<file path="src/rtl/inst_loader.sv">
// Instruction-memory loader: streams D_W-bit words over valid/ready into sequential write addresses from 0.
// Optional trailing XOR checksum word when INST_LOADER_CHECKSUM_EN is defined.
module inst_loader #(
    parameter int A_W = 11,
    parameter int D_W = 9
) (
    input  logic           CLK,
    input  logic           Reset,
    input  logic           Start,
    input  logic [A_W:0]   LoadLen,
    input  logic [D_W-1:0] InData,
    input  logic           InValid,
    output logic           InReady,
    output logic           WrEn,
    output logic [A_W-1:0] WrAddr,
    output logic [D_W-1:0] WrData,
    output logic           Busy,
    output logic           Done,
    output logic           Error,
    output logic [1:0]     dbg_state
);

    // Handshake: a word transfers on a rising edge where InValid and InReady are both 1.
    // InReady is decoded purely from state, so it never depends on InValid.
    typedef enum logic [1:0] {
        IDLE  = 2'd0,
        LOAD  = 2'd1,
        CHECK = 2'd2,
        DONE  = 2'd3
    } state_t;

    localparam logic [A_W:0] MAX_LEN = {1'b1, {A_W{1'b0}}};

    state_t         state, next_state;
    logic [A_W-1:0] ptr;
    logic [A_W:0]   remaining;
    logic [A_W:0]   len_clamped;
    logic           xfer;
    logic           last_xfer;
    state_t         after_load;
    state_t         empty_next;

`ifdef INST_LOADER_CHECKSUM_EN
    assign InReady    = (state == LOAD) || (state == CHECK);
    assign after_load = CHECK;
    assign empty_next = CHECK;
`else
    assign InReady    = (state == LOAD);
    assign after_load = DONE;
    assign empty_next = DONE;
`endif

    assign Busy      = (state != IDLE);
    assign dbg_state = state;

    always_comb begin
        next_state  = state;
        len_clamped = (LoadLen > MAX_LEN) ? MAX_LEN : LoadLen;
        xfer        = InValid && InReady;
        last_xfer   = xfer && (state == LOAD) && (remaining == (A_W+1)'(1));
        case (state)
            IDLE: begin
                if (Start) begin
                    next_state = (len_clamped == '0) ? empty_next : LOAD;
                end
            end
            LOAD: begin
                if (last_xfer) begin
                    next_state = after_load;
                end
            end
            CHECK: begin
                if (xfer) begin
                    next_state = DONE;
                end
            end
            DONE: begin
                next_state = IDLE;
            end
            default: begin
                next_state = IDLE;
            end
        endcase
    end

    always_ff @(posedge CLK) begin
        if (Reset) begin
            state     <= IDLE;
            ptr       <= '0;
            remaining <= '0;
            WrEn      <= 1'b0;
            WrAddr    <= '0;
            WrData    <= '0;
            Done      <= 1'b0;
        end else begin
            state <= next_state;
            WrEn  <= 1'b0;
            Done  <= (state == DONE);
            if ((state == IDLE) && Start) begin
                ptr       <= '0;
                remaining <= len_clamped;
            end
            // The pointer may wrap to 0 after a full-depth load; it is never used afterwards.
            if ((state == LOAD) && xfer) begin
                WrEn      <= 1'b1;
                WrAddr    <= ptr;
                WrData    <= InData;
                ptr       <= ptr + 1'b1;
                remaining <= remaining - 1'b1;
            end
        end
    end

`ifdef INST_LOADER_CHECKSUM_EN
    logic [D_W-1:0] csum;
    logic           err_q;

    always_ff @(posedge CLK) begin
        if (Reset) begin
            csum  <= '0;
            err_q <= 1'b0;
        end else begin
            if ((state == IDLE) && Start) begin
                csum  <= '0;
                err_q <= 1'b0;
            end
            if ((state == LOAD) && xfer) begin
                csum <= csum ^ InData;
            end
            // The checksum word itself is compared but never written.
            if ((state == CHECK) && xfer && (InData != csum)) begin
                err_q <= 1'b1;
            end
        end
    end

    assign Error = err_q;
`else
    assign Error = 1'b0;
`endif

endmodule

</file>
<file path="config.mk">
export PLATFORM = asap7
export DESIGN_NAME = inst_loader
export DESIGN_NICKNAME = d
export VERILOG_FILES = /design/src/rtl/inst_loader.sv
export SDC_FILE = /design/constraint.sdc
export NUM_CORES = 1
export LEC_CHECK = 0
export BUFFER_PORTS_ARGS = -buffer_cell BUFx3_ASAP7_75t_R
export CORE_ASPECT_RATIO = 0.5
export CORE_UTILIZATION = 52
export CORNER = TC
export DETAILED_ROUTE_END_ITERATION = 8
export GPL_TIMING_DRIVEN = 0
export PLACE_DENSITY = 0.76
export SLEW_MARGIN = 15
export SYNTH_ARGS = -nofsm -noshare
export SYNTH_HDL_FRONTEND = slang
export SYNTH_SLANG_ARGS = --single-unit
</file>
<file path="constraint.sdc">
# times in ps, capacitances in fF
create_clock -name CLK -period 347 [get_ports CLK]
set_clock_uncertainty 15 [all_clocks]
set_input_delay 17.35 -clock CLK [delete_from_list [all_inputs] [get_ports CLK]]
set_output_delay 17.35 -clock CLK [all_outputs]
set_load 0.5 [all_outputs]
</file>
# Word level (Yosys, flattened, before mapping)
# Cells that the tools add are included.
[totals]
reg_bits = 47
wordCells = 37
in_bits = 25
[op_classes]
n_addsub = 2
n_lt_le_gt_ge = 1
muxes = 11
n_reduce_logical = 9
eq_ne = 7
[ops]
columns = ["op", "n"]
rows = [
  ["$mux 12", 3],
  ["$mux 11", 2],
  ["$eq 12x1->1 const B", 1],
  ["$gt 12x12->1 const B", 1],
  ["$logic_not 12->1", 1],
  ["$sub 12x1->12 const B", 1],
  ["$add 11x1->11 const B", 1],
  ["$mux 2", 4],
  ["$pmux 2 s4", 1],
  ["$eq 2x2->1 const B", 2],
  ["$logic_and 1x1->1", 4],
  ["$ne 2x2->1 const B", 2],
  ["$reduce_bool 2->1", 2],
  ["$reduce_and 3->1", 1],
  ["$eq 2x1->1 const B", 1],
  ["$logic_not 2->1", 1],
  ["$ne 2x1->1 const B", 1],
  ["$mux 1", 1],
]

# Logic depth before layout (Yosys ltp)
# Gate-level depths: netlist of the first run.
[logic_depth]
word_depth = 6
depth_mapped = 6

# Worst setup path before layout of the first run
# Ideal clock, no wire load.
[synth_timing]
path_kind = "register -> register"
start = "register state[0], in the netlist dbg_state[0]"
end = "register remaining[10]"
path_slack_ps = 80.3
period_less_slack_ps = 266.7
required_time_ps = 311.8
path_stages_with_launch = 6
setup_time_ps = 20.2
t_arrival_ps = 231.5
path_cell_list = "DFFHQNx1 BUFx3 NAND3x1 OA31x2 AO221x1 OA211x2"
[synth_between]
elab_chain_len = 4
word_cells_on_any_way = 7
cone_classes = "1 x eq/ne; 1 x mux; 5 x reduce/logical"
[synth_lines]
columns = ["element", "line_no", "rtl"]
rows = [
  ["start: declaration", "34", "state_t state, next_state;"],
  ["start signal: assignment", "96", "state <= next_state;"],
  ["$eq 2x1->1", "48, 104", ""],
  ["$logic_and 1x1->1", "59", "xfer = InValid && InReady;"],
  ["$logic_and 1x1->1", "104", "if ((state == LOAD) && xfer) begin"],
  ["$mux 12 / $reduce_bool 2->1 (equally long branches)", "--", ""],
  ["end signal: assignment", "101", "remaining <= len_clamped;"],
  ["end signal: assignment", "109", "remaining <= remaining - 1'b1;"],
  ["end: declaration", "36", "logic [A_W:0] remaining;"],
]
# Several ways; a longest one is shown, not always the timed one.
# A chain may end at the register's enable or synchronous reset.

# Worst setup path in the final report of the first run
[layout_timing]
start = "register state[1], in the netlist dbg_state[1]"
end = "register remaining[6]"
# The elaborated chain is that of the path after synthesis.

==> impl_metrics.yaml, run 1 <==
status:
  status: "finished, final reports clean"
clocking:
  htreeDepth: 2
  cts_tree: "built"
  clk_latency_ps: 59
  cts_buffers: 5
  root_buffer: "BUFx4"
  clock-sinks: 47
  cts_buffer_depth: 2
  cts_setup_buffers: 0
  clk_pin_slew_ps: 30
setup_path:
  required_ps: 380
  r2r-start: "dbg_state[1]$_SDFFE_PP0P_"
  critPathKind: "flip-flop to flip-flop"
  critPathLaunch: "dbg_state[1]$_SDFFE_PP0P_"
  critPathCaptureType: "flip-flop"
  crit_fanout: 10
  crit_arrival_ps: 328
  worstSetupStartpointType: "flip-flop"
power:
  p_comb_share_pct: 24.6
  power_density_nw_per_um2: 7850
  p_sw_w: 0.000104
  p_leak_nw: 41.7
  ir_drop_uv: 3140
  totalPowerFinal_w: 0.000355
  p_seq_share_pct: 50.1
  pwr-share-clk_pct: 25.3
  power.internal_w: 0.000252
  switching_share_pct: 29.2
die:
  die_h_um: 7.92
  io_pins: 52
  die_w_um: 13.8
  coreArea_um2: 66.7
  std_cell_rows: 21
  die_area_um2: 110
  initial_utilization_pct: 54.7
sta:
  max_freq_ghz: 3.40
  max_slew_margin_pct: 79.2
  period_share_pct: 84.8
  timing.final.crit_period_ps: 294
  fin_setup_tns_ps: 0
  rsz0062_at_grt: "false"
  tightestPinTransition_ps: 66.4
  drv_slew: 0
  hold_violations: 0
  setup_viol: 0
drt:
  drt_iter0_drc: 52
  ant_nets: 0
  vias: 2915
  wirelength_um: 793
  drc: 0
  dr.pass1.iters: 3
  vias_per_cell: 7.04
  wl_per_cell_um: 1.92
synth:
  yosys.area.top_type: "DFFHQNx1"
  synth_area_um2: 36.5
  syn_inst: 281
  synthArstFlopShare_pct: 0
  synth_cell_type_count: 34
  ys_seq_area_share_pct: 37.6
  synth_nets: 306
  synth_flop_cell: "DFFHQNx1"
  synth_area_leaders: "DFFHQNx1, OA211x2, INVx1, OA31x2, AND2x2"
  ys_warn_count: 1
  synth_seq_cells: 47
  yosysTopAreaCellShare_pct: 37.6
  synth.avg_cell_area_um2: 0.130
grt:
  grt_start_max_net_pins: 17
  grt_pass1_vias: 2885
  overflow: 0
  grt_use_total_pct: 9.25
  grt_first_pass_wirelength_um: 1310
final_layout:
  final_common_cell: "BUFx3"
  final_area_um2: 45.3
  syn2layout_area_growth_pct: 24.1
  fin_util_pct: 67.8
  nNetsFinal: 396
  antenna_cells: 0
  drive_gt1_share_pct: 51.9
  final_cell_mix: "BUFx3, BUFx2, DFFHQNx1"
placement:
  placed_area_um2: 42.1
  io_buffers: 50
  routabilityCongestion: 0.534
  dp_hpwl_um: 571
run:
  maxCapViolCount: 0
worst_hold_path:
  min-delay-path-class: "input port to flip-flop"
  hold_start: "LoadLen[9]"
[Yosys cell counts, drive strengths merged, types with 8 or more instances]
library cell and instances:
AND2 14, AND3 9, AO21 8, BUF 20
DFFHQN 47, INV 42, NAND2 13, OA21 9
OA211 29, OR2 13, OR3 9
[repair_timing]
action                    4_1_cts  5_1_grt
hold buffers                   33        0
gates resized for setup         0        0
hold endpoints to repair       27        0
[metrics by stage]
step | std cells | setup slack [ps] | hold slack (ps)
after CTS | 414 | 55.8 | 0.315
after global placement | 373 | 57.8 | 38.0
final | 414 | 52.7 | 0.343
after global routing | 414 | 44.7 | 1.24
after floorplan | 281 | 80.3 | 19.6
after detailed placement | 373 | 56.4 | 38.6
[routing by layer]
layer	track usage (%)	part of all wire (%)	vias up	wire [um]
M1	-	-	1169	-
M2	21.2	41	1534	326
M3	18.7	46	185	362
M4	2.84	10	27	81
M5	2.14	2.8	0	22
M6	0	0	0	0
M7	0	0	-	0
[final timing paths]
check                                                   to  slack (ps)  cells after the start
worst max-delay path             remaining[6]$_SDFFE_PP0P_          53                      7
worst min-delay path             remaining[9]$_SDFFE_PP0P_         0.3                      4
worst max register to register   remaining[6]$_SDFFE_PP0P_          53                      7
worst min register to register  remaining[11]$_SDFFE_PP0P_          52                      1
[worst max-delay path: stages (launching register included)]
cell and delay, ps:
DFFHQNx1 73, INVx2 25, OR3x1 32, BUFx2 30, BUFx2 42, OA22x2 32
AOI21x1 11, BUFx2 21
[registers in the layout (all words and copies together) (netlist names)]
| signal | count |
|---|---|
| Done | 1 |
| WrAddr | 11 |
| WrData | 9 |
| WrEn | 1 |
| dbg_state | 2 |
| ptr | 11 |
| remaining | 12 |
[power groups by stage]
stage	Clock, W	Combinational, W	Sequential [W]
4_1_cts	0.0000900	0.0000872	0.000178
3_3_place_gp	0	0.0000796	0.000185
5_1_grt	0.0000943	0.0000911	0.000179
6_report	0.0000900	0.0000873	0.000178
3_5_place_dp	0	0.0000806	0.000185
2_1_floorplan	0	0.0000589	0.000184
[cell type report]
type                       instances  area [um2]
clock buffer                       5       0.510
multi-input combinational        171        19.3
fill                             349        21.5
timing repair buffer              83        6.78
sequential                        47        13.7
buffer                            20        1.52
tap                               42        1.22
tie                                1      0.0437
clock inverter                     3       0.292
inverter                          42        1.87
[cell families after synthesis]
group | after synthesis | share of synthesized area (%)
buffers and inverters | 62 | 9.27
other | 1 | 0.120
AOI/OAI and AO/OA | 82 | 29.5
and+or+nand+nor | 85 | 21.8
DFF | 47 | 37.6
xor gates and xnor gates | 4 | 1.76
(Power assumes the default switching activity.)
==> run 2: changes to the inputs <==
==> constraint.sdc (replaced) <==
# times in ps, capacitances in fF
create_clock -name CLK -period 280 [get_ports CLK]
set_clock_uncertainty 15 [all_clocks]
set_input_delay 14 -clock CLK [delete_from_list [all_inputs] [get_ports CLK]]
set_output_delay 14 -clock CLK [all_outputs]
set_load 0.5 [all_outputs]
==> run 2 against run 1 <==
- combinational power up 28%
- critical path depth down 1
- via count up 3.5%
- wire length up 3.2%
- first-iteration DRC count up 13%
- setup slack worse by 47 ps
- non-clock buffer count up 10
- worst hold slack better by 1.2 ps
- critical path type unchanged
- sequential cell count unchanged
- largest cell class unchanged
- sequential share of layout area down 0.82 points
==> impl_metrics.yaml, run 2 (synthesis gave the netlist of run 1 again) <==
sta:
  period_share_pct: 97.8
  hold_violations: 0
  setup_slack_ps: 6.10
  setup_viol: 0
  timing.final.crit_period_ps: 274
  max_freq_ghz: 3.65
  max_slew_margin_pct: 79.7
  tightestPinTransition_ps: 65.0
  drv_slew: 0
setup_path:
  cp_top_family: "buffers and inverters"
  r2r_end: "ptr[5]$_SDFFE_PP0P_"
  crit_arrival_ps: 303
  critical-path-max-stage-delay_ps: 67
  regToRegSetupSlack_ps: 6
  crit_chain: "BUFx3, AND3x1, BUFx2, BUFx3, AOI211x1, AOI211x1"
  worstSetupStartpointType: "flip-flop"
  crit_fanout: 10
  slowest_stage: "DFFHQNx1"
  path_buf_inv: 3
  reg2reg_depth: 6
  critPathKind: "flip-flop to flip-flop"
  required_ps: 309
  critPathCaptureType: "flip-flop"
  r2r-start: "dbg_state[1]$_SDFFE_PP0P_"
die:
  coreArea_um2: 66.7
  die_h_um: 7.92
  die_area_um2: 110
  io_pins: 52
  std_cell_rows: 21
  die_w_um: 13.8
  initial_utilization_pct: 54.7
final_layout:
  final_cell_mix: "BUFx3, DFFHQNx1, BUFx2"
  final_cells: 425
  top_regs: "remaining x12, WrAddr x11, ptr x11"
  antenna_cells: 0
  largest_register: "remaining"
  syn2layout_area_growth_pct: 27.7
  drive_gt1_share_pct: 53.8
  nNetsFinal: 407
  final_area_um2: 46.6
  final_common_cell: "BUFx3"
  largest_reg_flops: 12
drt:
  vias: 3018
  ant_nets: 0
  drt_iter0_drc: 59
  wirelength_um: 818
  wl_per_cell_um: 1.92
  vias_per_cell: 7.10
  drc: 0
  dr.pass1.iters: 4
placement:
  io_buffers: 50
  dp_slack_ps: -10.6
  routabilityCongestion: 0.534
  placed_area_um2: 42.1
  dp_hpwl_um: 571
  post-place-cells: 373
worst_hold_path:
  min-delay-path-class: "input port to flip-flop"
  hold_start: "LoadLen[7]"
  min_path_cells: 4
  min_to: "remaining[7]$_SDFFE_PP0P_"
power:
  power_density_nw_per_um2: 9540
  ir_drop_uv: 3760
  p_leak_nw: 43.8
clocking:
  clk_latency_ps: 59
  cts_buffer_depth: 2
  htreeDepth: 2
  cts_tree: "built"
  clock-sinks: 47
  cts_buffers: 5
  root_buffer: "BUFx4"
  clk_pin_slew_ps: 31
status:
  status: "finished, final reports clean"
run:
  maxCapViolCount: 0
grt:
  grt_pass1_vias: 2913
  grt_start_max_net_pins: 17
  grt_use_total_pct: 9.40
  grt_first_pass_wirelength_um: 1330
  overflow: 0
-- run 2: worst max path at each step --
stage	startpoint	slack (ps)	endpoint	cells past startpoint
after floorplan	dbg_state[0]$_SDFFE_PP0P_	13	remaining[10]$_SDFFE_PP0P_	5
after global placement	dbg_state[0]$_SDFFE_PP0P_	-9	remaining[10]$_SDFFE_PP0P_	5
after detailed placement	dbg_state[0]$_SDFFE_PP0P_	-11	remaining[10]$_SDFFE_PP0P_	5
after CTS	dbg_state[1]$_SDFFE_PP0P_	2	remaining[4]$_SDFFE_PP0P_	6
after global routing	dbg_state[1]$_SDFFE_PP0P_	-1	ptr[5]$_SDFFE_PP0P_	6
final	dbg_state[1]$_SDFFE_PP0P_	6	ptr[5]$_SDFFE_PP0P_	6
-- run 2: power breakdown --
| group | leakage [nW] | switching [W] | internal, W |
|---|---|---|---|
| Sequential | 10.5 | 0.00000868 | 0.000212 |
| Clock | 0.955 | 0.0000728 | 0.0000390 |
| Combinational | 32.3 | 0.0000487 | 0.0000634 |
| Total | 43.8 | 0.000130 | 0.000315 |
-- run 2: worst min-delay path: stages --
cell and delay (ps):
BUFx3 14, AND2x2 19, OA211x2 32, AO31x2 14
-- run 2: metal layers --
layer	global-route usage [%]	vias to the layer above	routed length (um)
M1	-	1193	-
M2	21.9	1588	326
M3	18.7	214	377
M4	2.84	23	91
M5	2.22	0	22
M6	0	0	0
M7	0	-	0
-- run 2: area by class of cell --
class / instances / area (um2)
clock buffer: 5 / 0.510
clock inverter: 3 / 0.292
multi-input combinational: 172 / 19.7
fill: 359 / 20.1
buffer: 20 / 1.60
inverter: 42 / 1.87
timing repair buffer: 93 / 7.64
tap: 42 / 1.22
tie: 1 / 0.0437
sequential: 47 / 13.7
-- run 2: what timing repair did --
action / in CTS / in global routing
pin swaps: 0 / 1
hold buffers: 34 / 0
endpoints found under the setup margin: 9 / 14
setup buffers: 1 / 8
cloned: 1 / 0
resized for setup: 2 / 5
hold endpoints to repair: 28 / 0
-- run 2: per-stage QoR --
step                total power (W)  TNS (ps)  util (%)  hold WS [ps]
floorplan                  0.000301         0         -          16.2
global placement           0.000327     -28.3      63.0          34.6
detailed placement         0.000329     -39.3      63.0          35.2
CTS                        0.000442         0      68.6          2.50
global route               0.000455     -1.32      69.8         0.841
finish                     0.000445         0      69.8          1.53
